$ cat config.mk
export PLATFORM = ihp-sg13g2
export DESIGN_NAME = clause_mem_arbiter
export DESIGN_NICKNAME = d
export VERILOG_FILES = /design/src/rtl/clause_mem_arbiter.sv
export SDC_FILE = /design/constraint.sdc
export NUM_CORES = 1
export LEC_CHECK = 0
export BUFFER_PORTS_ARGS = -buffer_cell sg13g2_buf_2
export CAP_MARGIN = 25
export CORE_ASPECT_RATIO = 0.8
export CORE_MARGIN = 24
export CORE_UTILIZATION = 40
export DETAILED_ROUTE_END_ITERATION = 16
export PLACE_DENSITY = 0.82
export SETUP_SLACK_MARGIN = 0.5
export SYNTH_ARGS = -nofsm -noshare
export SYNTH_HDL_FRONTEND = slang
export SYNTH_SLANG_ARGS = --single-unit
$ cat constraint.sdc
create_clock -name clk -period 1.3 [get_ports clk]
set_clock_uncertainty 0.2 [all_clocks]
set_input_delay 0.13 -clock clk [delete_from_list [all_inputs] [get_ports clk]]
set_output_delay 0.13 -clock clk [all_outputs]
set_load 0.005 [all_outputs]
$ cat src/rtl/clause_mem_arbiter.sv
// Round-robin burst arbiter for the single port of the BCP clause data memory.
// Optional macro CLAUSE_ARB_INIT_PRIORITY_EN: requester 0 always wins IDLE arbitration when requesting.
module clause_mem_arbiter #(
    parameter int N_REQ     = 3,
    parameter int ADDR_W    = 8,
    parameter int DATA_W    = 32,
    parameter int MAX_BURST = 16,
    localparam int ID_W     = (N_REQ > 1) ? $clog2(N_REQ) : 1
) (
    input  logic                      clk,
    input  logic                      rst,
    input  logic [N_REQ-1:0]          req,
    input  logic [N_REQ-1:0]          last,
    input  logic [N_REQ*ADDR_W-1:0]   addr_in,
    input  logic [N_REQ-1:0]          we_in,
    input  logic [N_REQ*DATA_W-1:0]   wdata_in,
    output logic [N_REQ-1:0]          gnt,
    output logic                      mem_en,
    output logic                      mem_we,
    output logic [ADDR_W-1:0]         mem_addr,
    output logic [DATA_W-1:0]         mem_wdata,
    output logic                      rvalid,
    output logic [ID_W-1:0]           rvalid_id,
    output logic                      busy
);

    localparam int CNT_W = $clog2(MAX_BURST + 1);

    typedef enum logic {IDLE, GRANT} state_t;

    state_t            state_reg, state_next;
    logic [ID_W-1:0]   owner_reg, owner_next;
    logic [ID_W-1:0]   rr_ptr_reg, rr_ptr_next;
    logic [CNT_W-1:0]  beat_cnt_reg, beat_cnt_next;
    logic              rvalid_reg;
    logic [ID_W-1:0]   rvalid_id_reg;

    logic [ID_W-1:0]   arb_owner;
    logic [ID_W-1:0]   owner_inc;
    logic [CNT_W-1:0]  beat_cnt_inc;

    logic [ADDR_W-1:0] addr_arr  [N_REQ];
    logic [DATA_W-1:0] wdata_arr [N_REQ];

    for (genvar gi = 0; gi < N_REQ; gi++) begin : g_slice
        assign addr_arr[gi]  = addr_in[gi*ADDR_W +: ADDR_W];
        assign wdata_arr[gi] = wdata_in[gi*DATA_W +: DATA_W];
    end

    assign owner_inc    = (owner_reg == ID_W'(N_REQ - 1)) ? '0 : owner_reg + 1'b1;
    assign beat_cnt_inc = beat_cnt_reg + 1'b1;

    // First requester at or after rr_ptr, wrapping around.
    always_comb begin
        int  cand;
        logic found;
        cand      = 0;
        found     = 1'b0;
        arb_owner = rr_ptr_reg;
        for (int i = 0; i < N_REQ; i++) begin
            cand = int'(rr_ptr_reg) + i;
            if (cand >= N_REQ)
                cand = cand - N_REQ;
            if (!found && req[cand]) begin
                arb_owner = ID_W'(cand);
                found     = 1'b1;
            end
        end
`ifdef CLAUSE_ARB_INIT_PRIORITY_EN
        if (req[0])
            arb_owner = '0;
`else
`endif
    end

    always_ff @(posedge clk or posedge rst) begin
        if (rst) begin
            state_reg     <= IDLE;
            owner_reg     <= '0;
            rr_ptr_reg    <= '0;
            beat_cnt_reg  <= '0;
            rvalid_reg    <= 1'b0;
            rvalid_id_reg <= '0;
        end else begin
            state_reg    <= state_next;
            owner_reg    <= owner_next;
            rr_ptr_reg   <= rr_ptr_next;
            beat_cnt_reg <= beat_cnt_next;
            rvalid_reg   <= mem_en & ~mem_we;
            if (mem_en && !mem_we)
                rvalid_id_reg <= owner_reg;
        end
    end

    always_comb begin
        state_next    = state_reg;
        owner_next    = owner_reg;
        rr_ptr_next   = rr_ptr_reg;
        beat_cnt_next = beat_cnt_reg;
        case (state_reg)
            IDLE: begin
                if (|req) begin
                    state_next = GRANT;
                    owner_next = arb_owner;
                end
            end
            GRANT: begin
                // A dropped request ends the burst regardless of last.
                if (!req[owner_reg] || last[owner_reg] ||
                    beat_cnt_inc == CNT_W'(MAX_BURST)) begin
                    state_next    = IDLE;
                    rr_ptr_next   = owner_inc;
                    beat_cnt_next = '0;
                end else begin
                    beat_cnt_next = beat_cnt_inc;
                end
            end
            default: state_next = IDLE;
        endcase
    end

    always_comb begin
        gnt       = '0;
        busy      = 1'b0;
        mem_en    = 1'b0;
        mem_we    = 1'b0;
        mem_addr  = '0;
        mem_wdata = '0;
        if (state_reg == GRANT) begin
            gnt[owner_reg] = 1'b1;
            busy           = 1'b1;
            if (req[owner_reg]) begin
                mem_en    = 1'b1;
                mem_we    = we_in[owner_reg];
                mem_addr  = addr_arr[owner_reg];
                mem_wdata = wdata_arr[owner_reg];
            end
        end
    end

    assign rvalid    = rvalid_reg;
    assign rvalid_id = rvalid_id_reg;

endmodule

[Word-level counts from Yosys, hierarchy flattened]
Index checks and enable logic that the tools add are counted.
Storage, ports and cells
  register bits: 13
  input port bits: 131
  word-level logic and storage cells: 87
Cells by class
  add/sub/neg operators: 7
  order comparisons: 9
  eq/ne operators: 2
  mux-type cells: 46
  bitwise operators: 4
  reduce and logical (&&, ||, !) cells: 13
Operator list (count)
  32-bit 2-to-1 mux: 7
  32-bit by 4-bit less-than comparator with 1-bit output (second input constant): 3
  32-bit binary-select mux with 2-bit select: 1
  8-bit 2-to-1 mux: 4
  1-bit 2-to-1 mux: 19
  8-bit binary-select mux with 2-bit select: 1
  1-bit binary-select mux with 2-bit select: 6
  2-bit 2-to-1 mux: 4
  3-bit by 2-bit subtractor with 4-bit output (second input constant): 2
  3-bit by 2-bit >= comparator with 1-bit output (second input constant): 2
  5-bit by 1-bit adder with 5-bit output (second input constant): 1
  5-bit equality test (second input constant): 1
  5-bit 2-to-1 mux: 1
  1-bit logical AND: 4
  1-bit zero test: 4
  2-bit AND reduction: 2
  2-bit by 1-bit adder with 3-bit output (second input constant): 1
  2-bit by 2-bit adder with 3-bit output (second input constant): 1
  3-bit >= comparator (second input constant): 1
  2-bit by 3-bit less-than comparator with 1-bit output (second input constant): 1
  3-bit 2-to-1 mux: 1
  2-bit inverter with 3-bit output: 1
  3-bit OR reduction: 1
  2-bit by 2-bit subtractor with 3-bit output (second input constant): 1
  9 further kinds: 11

[Longest topological paths before layout]
Gate-level depths: netlist (run 1).
  depth in word-level cells: 12
  mapped depth: 7

[Worst setup path after synthesis (run 1)]
Ideal clock, no wire load.
  kind: register -> register
  start: reg owner_reg[1]
  end: reg beat_cnt_reg[3]
  library setup time: 0.115 ns
  arrival time: 0.865 ns
  setup slack: 0.120 ns
  cell stages (with the launch flop): 7
  path buffers: 1
  period minus slack after synthesis: 1.180 ns
  path through: dfrbpq_1 buf_16 mux2_1 a22oi_1 nand3_1 nor3_1 or2_1
Between the ends
  word-level cells in the longest chain between the ends: 6
  elaborated cells between the ends (all ways): 8
Ends and longest elaborated chain
  start: declaration: RTL line 32  | logic [ID_W-1:0] owner_reg, owner_next;
  start signal: assignment: RTL line 86  | owner_reg <= owner_next;
  1-bit binary-select mux with 2-bit select: RTL line 109  | if (!req[owner_reg] || last[owner_reg] ||
  1-bit 2-to-1 mux (implied by the code): RTL line 109
  1-bit zero test: RTL line 109
  1-bit logical OR (*) (2 in series): RTL line 109
  5-bit 2-to-1 mux (*): RTL line 109
  end signal: assignment: RTL line 88  | beat_cnt_reg <= beat_cnt_next;
  end: declaration: RTL line 34  | logic [CNT_W-1:0] beat_cnt_reg, beat_cnt_next;
Every way passes the cells marked *; elsewhere a longest branch is shown, timed or not. The select of a mux whose other input is x is not followed.
A chain may end at the register's enable or synchronous reset.

[Final worst setup path (run 1)]
  start: reg owner_reg[1]
  end: out mem_wdata[8]
Between the ends
  word-level cells in the longest chain between the ends: 6
  elaborated cells between the ends (all ways): 8
Ends and longest elaborated chain
  2-bit inverter with 3-bit output (implied by the code): RTL line 136  | mem_wdata = wdata_arr[owner_reg];
  32-bit binary-select mux with 2-bit select: RTL line 136
  32-bit 2-to-1 mux (implied by the code) (2 in series): RTL line 136
  32-bit 2-to-1 mux (*): RTL line 132  | if (req[owner_reg]) begin
  32-bit 2-to-1 mux (*): RTL line 129  | if (state_reg == GRANT) begin
  end: declaration: RTL line 21  | output logic [DATA_W-1:0] mem_wdata,
Marks and branches as above.

==> impl_metrics.py, run 1 <==
metrics = {
    "pwr": {
        "peakVddDrop_uv": 7011,
        "power_density_nw_per_um2": 837.4,
        "p_leak_nw": 136.2,
    },
    "cts": {
        "cts-root-buf": "buf_4",
        "cts_sinks": 13,
        "cts_tree": "done",
        "hold_buffers": 0,
        "path_clk_slew_ps": 50,
        "clock_latency_ps": 180,
        "cts_buffers": 3,
        "htree_levels": 1,
        "cts_buffer_depth": 2,
    },
    "timing": {
        "rsz0062_at_grt": "yes",
        "final-setup-viol-count": 53,
        "final_max_slew_viol_count": 0,
        "worst_pin_slew_ps": 248.0,
        "period_minus_slack_ps": 1480,
        "fin_crit_sh": 1.138,
        "final-hold-violation-count": 0,
        "hold_slack_ps": 35.30,
        "slew_headroom": 0.9011,
        "drv_fanout": 0,
        "fmax_mhz": 675.8,
        "fin_ws_ps": -179.8,
    },
    "setup_path": {
        "critPathArrivalTime_ps": 1150,
        "criticalPathCategory": "flip-flop to output port",
        "crit_fanout": 6,
        "startpoint_type": "flip-flop",
        "cp-end-kind": "output port",
        "worst_ep_required_time_ps": 970,
    },
    "placed_design": {
        "io_buffers": 179,
        "gp_congestion": 0.6183,
        "place_area_sq_um": 4814,
        "dp_hpwl_um": 11150,
        "place_ws_ps": -33.35,
    },
    "finish": {
        "largest_register_ffs": 5,
        "antenna_cells": 0,
        "stdcell_area_sq_um": 5855,
        "fillCellCount": 261,
        "drive_gt1_frac": 0.6026,
        "syn_to_final_growth_pct": 95.10,
        "final_nets": 585,
    },
    "floorplanning": {
        "num_tap_cells": 0,
        "core-area_sq_um": 6929,
        "rows": 19,
        "start_util": 0.4331,
        "die_y_um": 125.5,
        "dieArea_sq_um": 18170,
        "design.portCount": 180,
        "die_w_um": 144.8,
    },
    "routing": {
        "wl_metal4_um": 368,
        "drt_iter0_markers": 160,
        "detail-route-antenna-nets": 0,
        "drc": 0,
        "routed_wl_um": 14480,
        "dr_wl_metal3_um": 6579,
        "wl_metal2_um": 7519,
        "drt-pass1-iter-count": 4,
        "viasPerCell": 5.653,
        "wl_per_cell_um": 31.97,
        "vias": 2561,
    },
    "synth": {
        "synthesis.area_sq_um": 3001,
        "synth_cells": 221,
        "synth_warnings": 1,
        "ys_types": 25,
        "ys_ff_latch": 13,
        "synthesis.nets": 352,
        "ys_seq_area_frac": 0.2123,
        "avgSynthCellArea_sq_um": 13.58,
    },
    "global_route": {
        "grt_pass1_vias": 2627,
        "overflow": 0,
        "grt_antenna_before_repair": 0,
        "grt_usage": 0.09936,
        "grt_max_degree": 9,
        "grt_pass1_wl_um": 19990,
    },
    "flow_run": {
        "maxCapViolations": 0,
    },
    "worst_hold_path": {
        "holdCritPathClass": "input pin to flip-flop",
    },
    "outcome": {
        "status": "finished with violations",
        "violations": "setup timing",
    },
}
cell usage in the layout, fill, tap and decap left out, drive strengths merged:
cell type and n:
nor4 2, dfrbpq 13, a221oi 1, or2 1
and3 1, xor2 1, nand3b 1, a22oi 42
buf 251, nor2b 5, mux2 47, nand3 4
o21ai 8, a21oi 6, nand2b 2, nor2 46
nand2 8, inv 7, and2 2, nor3 5
repair_timing:
item / CTS / global route
pin swaps: 35 / 11
endpoints found under the setup margin: 59 / 62
setup buffers: 22 / 6
resized for setup: 82 / 18
gates cloned: 0 / 0
per-stage QoR:
stage,setup TNS (ps),instances,utilization,power [mW]
2_1_floorplan,0,221,-,2.486
3_3_place_gp,0,421,0.6947,3.242
3_5_place_dp,-244.6,421,0.6947,3.302
4_1_cts,-6295,447,0.8125,4.507
5_1_grt,-11150,453,0.8450,5.152
6_report,-7458,453,0.8450,4.903
power by group:
part / internal (mW) / switching (mW)
registers: 0.747 / 0.0823
logic: 2.29 / 1.60
clock network: 0.0876 / 0.0919
total: 3.12 / 1.78
cell usage after synthesis:
| cell | n | area (sq um) |
|---|---|---|
| mux2_1 | 46 | 834.6 |
| nor2_1 | 46 | 333.8 |
| a22oi_1 | 42 | 455.6 |
| dfrbpq_1 | 13 | 636.9 |
| buf_1 | 9 | 65.32 |
| o21ai_1 | 8 | 72.58 |
| buf_2 | 7 | 63.50 |
| nand2_1 | 7 | 50.80 |
| a21oi_1 | 6 | 54.43 |
| inv_1 | 6 | 32.66 |
| nor2b_1 | 5 | 45.36 |
| nor3_1 | 5 | 45.36 |
| nand3_1 | 4 | 36.29 |
| and2_1 | 2 | 18.14 |
| buf_16 | 2 | 90.72 |
| buf_4 | 2 | 29.03 |
| nand2b_1 | 2 | 18.14 |
| nor4_1 | 2 | 21.77 |
| a221oi_1 | 1 | 14.52 |
| and3_1 | 1 | 12.70 |
| mux2_2 | 1 | 19.96 |
| nand2_2 | 1 | 10.89 |
| nand3b_1 | 1 | 12.70 |
| or2_1 | 1 | 9.072 |
| xor2_1 | 1 | 14.52 |
layout make-up:
cell class              count  area [sq um]  area share
repair buffers            248          2861      0.4887
multi-input cells         182          2243      0.3830
flip-flops and latches     13         642.3      0.1097
inverters                   6         59.88     0.01023
clock buffers               3         43.55    0.007437
clock inverters             1         5.443   0.0009297
routing by layer:
metal | vias to the layer above | GRT usage | share of wire
Metal1 | 1285 | - | -
Metal2 | 1204 | 0.2472 | 0.52
Metal3 | 66 | 0.1604 | 0.45
Metal4 | 6 | 0.0005056 | 0.025
Metal5 | - | 0 | 0.00097
path summary, 6_finish.rpt:
| path | depth (start not counted) | slack (ps) | end | startpoint |
|---|---|---|---|---|
| worst min-delay path | 4 | 40 | owner_reg[0]$_DFFE_PP0P_ | req[2] |
| min in group asynchronous | 2 | 60 | owner_reg[1]$_DFFE_PP0P_ | rst |
| max in group asynchronous | 3 | 610 | rvalid_id[1]$_DFFE_PP0P_ | rst |
| worst max-delay path | 7 | -180 | mem_wdata[8] | owner_reg[1]$_DFFE_PP0P_ |
| worst min register to register | 1 | 80 | beat_cnt_reg[4]$_DFFE_PP0P_ | beat_cnt_reg[4]$_DFFE_PP0P_ |
| worst max register to register | 8 | -120 | rvalid_id[1]$_DFFE_PP0P_ | owner_reg[1]$_DFFE_PP0P_ |
worst max-delay path, cell delays in order (launching register included):
cell and delay, ps:
dfrbpq_2 210, mux2_1 140, mux2_2 120, nand2_2 140, buf_8 130, buf_8 80, nor2_2 50, buf_2 90
logic make-up after synthesis:
logic type / count (synthesis) / share of synthesized area
flip-flops: 13 / 0.2123
buffers and inverters: 26 / 0.09376
multiplexers: 47 / 0.2849
AND/OR/NAND/NOR: 77 / 0.2051
XOR/XNOR: 1 / 0.004839
AO/OA/AOI/OAI: 57 / 0.1991
No activity file was read; power rests on OpenSTA's default activity.
==> run 2, diff against run 1 <==
==> constraint.sdc (replaced) <==
create_clock -name clk -period 1.3 [get_ports clk]
set_clock_uncertainty 0.2 [all_clocks]
set_input_delay 0 -clock clk [delete_from_list [all_inputs] [get_ports clk]]
set_output_delay 0 -clock clk [all_outputs]
set_load 0.005 [all_outputs]
==> impl_metrics.py, run 2 (synthesis gave the netlist of run 1 again) <==
metrics = {
    "worst_hold_path": {
        "holdCritPathClass": "input pin to flip-flop",
        "worstHoldStart": "req[2]",
        "hold_depth": 4,
    },
    "pwr": {
        "peakVddDrop_uv": 9853,
        "power_density_nw_per_um2": 821.9,
        "p_leak_nw": 138.7,
        "finalPower_mw": 4.776,
    },
    "routing": {
        "drt_iter0_markers": 184,
        "wl_per_cell_um": 31.92,
        "top_layer": "Metal4",
        "drt-pass1-iter-count": 4,
        "dr_wl_metal3_um": 6638,
        "detail-route-antenna-nets": 0,
        "routed_wl_um": 14300,
        "wl_metal4_um": 494,
        "drc": 0,
        "viasPerCell": 5.554,
        "wl_metal2_um": 7168,
        "vias": 2488,
    },
    "finish": {
        "stdcell_area_sq_um": 5812,
        "final_common_cell": "buf_2",
        "postLayoutCoreUtil": 0.8387,
        "syn_to_final_growth_pct": 93.65,
        "largest_register_ffs": 5,
        "drive_gt1_frac": 0.6250,
        "antenna_cells": 0,
        "final_nets": 580,
        "final_cells": 448,
        "layout_common_cells": "187 x buf_2, 46 x mux2_1, 42 x a22oi_1",
        "fillCellCount": 260,
    },
    "cts": {
        "cts_buffers": 3,
        "cts_tree": "done",
        "hold_buffers": 1,
        "clock_latency_ps": 180,
        "cts_sinks": 13,
        "cts_buffer_depth": 2,
        "cts-root-buf": "buf_4",
        "path_clk_slew_ps": 50,
        "htree_levels": 1,
    },
    "global_route": {
        "grt_pass1_vias": 2530,
        "grt_usage": 0.09630,
        "grt_pass1_wl_um": 19230,
        "grt_antenna_before_repair": 0,
        "overflow": 0,
        "grt_max_degree": 9,
    },
    "timing": {
        "tns_ps": -4304,
        "slew_headroom": 0.8776,
        "final-hold-violation-count": 10,
        "drv_fanout": 0,
        "period_minus_slack_ps": 1433,
        "rsz0062_at_grt": "yes",
        "final_max_slew_viol_count": 0,
        "hold_slack_ps": -114.2,
        "fin_crit_sh": 1.102,
        "worst_pin_slew_ps": 307.0,
        "fin_ws_ps": -132.8,
        "final-setup-viol-count": 50,
        "fmax_mhz": 697.9,
    },
    "flow_run": {
        "maxCapViolations": 0,
    },
    "setup_path": {
        "worst_ep_required_time_ps": 1100,
        "cp-startpoint": "owner_reg[1]$_DFFE_PP0P_",
        "cp_top_family": "buffers and inverters",
        "max_stage_delay_ps": 220,
        "r2r_cells": 8,
        "crit_top_cell": "buf_1",
        "crit_path_top_delay_cell": "dfrbpq_2",
        "cp_cell_sequence": "buf_1, nor2b_1, mux2_2, nand2_2, buf_1, buf_1, buf_1, nor2_2, buf_2",
        "crit_buf_inv": 5,
        "criticalPathCategory": "flip-flop to output port",
        "cp-end-kind": "output port",
        "crit_fanout": 5,
        "cp.depth": 9,
        "r2r_start": "owner_reg[1]$_DFFE_PP0P_",
        "startpoint_type": "flip-flop",
        "critPathArrivalTime_ps": 1230,
    },
    "floorplanning": {
        "num_tap_cells": 0,
        "dieArea_sq_um": 18170,
        "die_w_um": 144.8,
        "start_util": 0.4331,
        "design.portCount": 180,
        "core-area_sq_um": 6929,
        "die_y_um": 125.5,
        "rows": 19,
    },
    "placed_design": {
        "io_buffers": 179,
        "dpl.cell_count": 423,
        "place_ws_ps": 9.671,
        "dp_hpwl_um": 11170,
        "place_area_sq_um": 4879,
        "gp_congestion": 0.6481,
    },
    "outcome": {
        "violations": "hold timing, setup timing",
        "status": "finished with violations",
    },
}
[run 2: power by group]
group          switching (mW)  internal [mW]  total (mW)
sequential             0.0777          0.751       0.828
combinational            1.59           2.18        3.78
clock                  0.0853         0.0874       0.173
total                    1.75           3.02        4.78
[run 2: area by class of cell]
class | instances | area, sq um | area share
timing repair buffer | 243 | 2794 | 0.4808
multi-input combinational | 182 | 2275 | 0.3915
sequential | 13 | 644.1 | 0.1108
inverter | 6 | 48.99 | 0.008430
clock inverter | 1 | 5.443 | 0.0009366
clock buffer | 3 | 43.55 | 0.007493
[run 2: layer usage]
metal   up-vias  global-route usage
Metal1     1272                   -
Metal2     1140              0.2333
Metal3       76              0.1602
Metal4        0           0.0005056
Metal5        -                   0
[run 2: tightest hold or removal path: stages]
cell and delay [ps]:
buf_2 90, o21ai_1 60, a21oi_1 50, nor2_1 30
[run 2: worst paths after layout]
kind | endpoint | slack, ps
max | mem_wdata[8] | -130
min | owner_reg[0]$_DFFE_PP0P_ | -110
max reg2reg | beat_cnt_reg[3]$_DFFE_PP0P_ | -80
min reg2reg | beat_cnt_reg[4]$_DFFE_PP0P_ | 80
max in group asynchronous | beat_cnt_reg[3]$_DFFE_PP0P_ | 760
min in group asynchronous | rr_ptr_reg[0]$_DFFE_PP0P_ | -60
[run 2: timing repair]
item,CTS,global route
resized for setup,68,24
endpoints found under the setup margin,59,58
pin swaps,8,9
setup buffers,13,7
endpoints found under the hold margin,12,10
==> run 3, diff against run 2 <==
--- a/config.mk
+++ b/config.mk
@@ -9,9 +9,9 @@
 export CAP_MARGIN = 25
 export CORE_ASPECT_RATIO = 0.8
 export CORE_MARGIN = 24
-export CORE_UTILIZATION = 40
+export CORE_UTILIZATION = 43
 export DETAILED_ROUTE_END_ITERATION = 16
-export PLACE_DENSITY = 0.82
+export PLACE_DENSITY = 0.88
 export SETUP_SLACK_MARGIN = 0.5
 export SYNTH_ARGS = -nofsm -noshare
 export SYNTH_HDL_FRONTEND = slang
==> constraint.sdc (replaced) <==
create_clock -name clk -period 1.75 [get_ports clk]
set_clock_uncertainty 0.2 [all_clocks]
set_input_delay 0 -clock clk [delete_from_list [all_inputs] [get_ports clk]]
set_output_delay 0 -clock clk [all_outputs]
set_load 0.005 [all_outputs]
==> impl_metrics.py, run 3 (synthesis gave the netlist of run 1 again) <==
metrics = {
    "timing": {
        "final-setup-viol-count": 0,
        "final-hold-violation-count": 0,
        "slew_headroom": 0.8872,
        "tns_ps": 0,
        "fmax_mhz": 730.0,
        "rsz0062_at_grt": "yes",
        "fin_crit_sh": 0.7828,
        "period_minus_slack_ps": 1370,
        "final_max_slew_viol_count": 0,
        "worst_pin_slew_ps": 282.8,
        "drv_fanout": 0,
    },
    "setup_path": {
        "rrSetupSlack_ps": 380,
        "crit_fanout": 5,
        "startpoint_type": "flip-flop",
        "worst_ep_required_time_ps": 1610,
        "criticalPathCategory": "flip-flop to flip-flop",
        "r2r_start": "owner_reg[1]$_DFFE_PP0P_",
        "rr_endpoint": "rvalid_id[1]$_DFFE_PP0P_",
        "r2r_cells": 7,
        "critPathArrivalTime_ps": 1230,
        "cp-end-kind": "flip-flop",
    },
    "floorplanning": {
        "die_y_um": 122.7,
        "start_util": 0.4487,
        "design.portCount": 180,
        "die_w_um": 141.4,
        "num_tap_cells": 0,
        "rows": 19,
        "core-area_sq_um": 6688,
        "dieArea_sq_um": 17350,
    },
    "routing": {
        "vias": 2602,
        "drt-pass1-iter-count": 4,
        "drc": 0,
        "routed_wl_um": 14590,
        "viasPerCell": 5.795,
        "drt_iter0_markers": 133,
        "wl_per_cell_um": 32.48,
        "detail-route-antenna-nets": 0,
    },
    "finish": {
        "syn_to_final_growth_pct": 89.66,
        "drive_gt1_frac": 0.5791,
        "final_common_cell": "buf_2",
        "final_nets": 581,
        "largest_register_ffs": 5,
        "layout_common_cells": "190 x buf_2, 46 x mux2_1, 42 x a22oi_1",
        "fillCellCount": 233,
        "antenna_cells": 0,
    },
    "global_route": {
        "overflow": 0,
        "grt_antenna_before_repair": 0,
        "grt_usage": 0.09638,
        "grt_pass1_wl_um": 18270,
        "grt_pass1_vias": 2403,
        "grt_max_degree": 9,
    },
    "placed_design": {
        "dp_hpwl_um": 11060,
        "io_buffers": 179,
        "gp_congestion": 0.6309,
    },
    "cts": {
        "path_clk_slew_ps": 50,
        "cts-root-buf": "buf_4",
        "cts_buffer_depth": 2,
        "cts_buffers": 3,
        "clock_latency_ps": 170,
        "cts_tree": "done",
        "htree_levels": 1,
        "cts_sinks": 13,
    },
    "pwr": {
        "p_seq_frac": 0.185,
        "power_density_nw_per_um2": 590.7,
        "switching_share": 0.3769,
        "p_leak_nw": 129.8,
        "p_clk_frac": 0.038,
        "p_switching_mw": 1.267,
        "peakVddDrop_uv": 7527,
        "finalPower_mw": 3.362,
        "internal-power_mw": 2.095,
        "combPwrFrac": 0.777,
    },
    "worst_hold_path": {
        "worstHoldEndpoint": "mem_wdata[4]",
        "hold_depth": 4,
        "holdCritPathClass": "input pin to output port",
        "worstHoldStart": "wdata_in[36]",
    },
    "outcome": {
        "status": "complete, no violations",
    },
    "flow_run": {
        "maxCapViolations": 0,
    },
}
run 3: how the worst max path moves through the flow:
| stage | start | to | slack, ps | depth (start not counted) |
|---|---|---|---|---|
| floorplan | owner_reg[1]$_DFFE_PP0P_ | beat_cnt_reg[3]$_DFFE_PP0P_ | 570 | 6 |
| global placement | owner_reg[1]$_DFFE_PP0P_ | mem_wdata[13] | 370 | 7 |
| detailed placement | owner_reg[1]$_DFFE_PP0P_ | mem_addr[0] | 260 | 7 |
| CTS | owner_reg[1]$_DFFE_PP0P_ | mem_wdata[9] | 420 | 7 |
| global route | owner_reg[1]$_DFFE_PP0P_ | beat_cnt_reg[4]$_DFFE_PP0P_ | 320 | 8 |
| finish | owner_reg[1]$_DFFE_PP0P_ | rvalid_id[1]$_DFFE_PP0P_ | 380 | 7 |
run 3: cell type report:
class	count	area (sq um)	share of cell area
clock buffers	3	43.55	0.007651
inverters	6	47.17	0.008288
flip-flops and latches	13	640.5	0.1125
clock inverters	1	5.443	0.0009563
multi-input cells	182	2235	0.3927
repair buffers	244	2720	0.4778
run 3: per-layer routing:
layer   vias up  track usage  wire, um
Metal3      140       0.1639      6612
Metal5        -            0         0
Metal2     1187       0.2273      6975
Metal4        0            0       997
Metal1     1275            -         -
run 3: metrics by stage:
stage,instance area [sq um],worst slack [ps],std cells,util,hold slack [ps]
global placement,4598,368.5,408,0.6875,23.74
detailed placement,4598,259.1,408,0.6875,23.66
finish,5692,380.1,449,0.8511,40.58
CTS,5142,420.7,435,0.7689,36.96
global route,5692,316.4,449,0.8511,49.70
floorplan,3001,569.9,221,-,-99.90
run 3: what timing repair did:
item                       4_1_cts  5_1_grt
setup endpoints to repair       51       51
hold buffers                     6        0
setup buffers                   17       14
hold endpoints to repair        10        0
resized for setup               56       57
pin swaps                        8       38
run 3: power groups by stage:
stage | Combinational, mW | Clock (mW) | Sequential (mW)
global route | 2.77 | 0.142 | 0.633
finish | 2.61 | 0.128 | 0.623
global placement | 1.62 | 0 | 0.618
CTS | 2.02 | 0.132 | 0.622
floorplan | 1.11 | 0 | 0.598
detailed placement | 1.66 | 0 | 0.622
run 3: worst max-delay path, stage by stage (launching register included):
cell,delay [ps]
dfrbpq_2,240
buf_2,100
buf_1,70
mux2_1,150
a22oi_1,120
nand3_1,140
buf_1,100
mux2_1,130
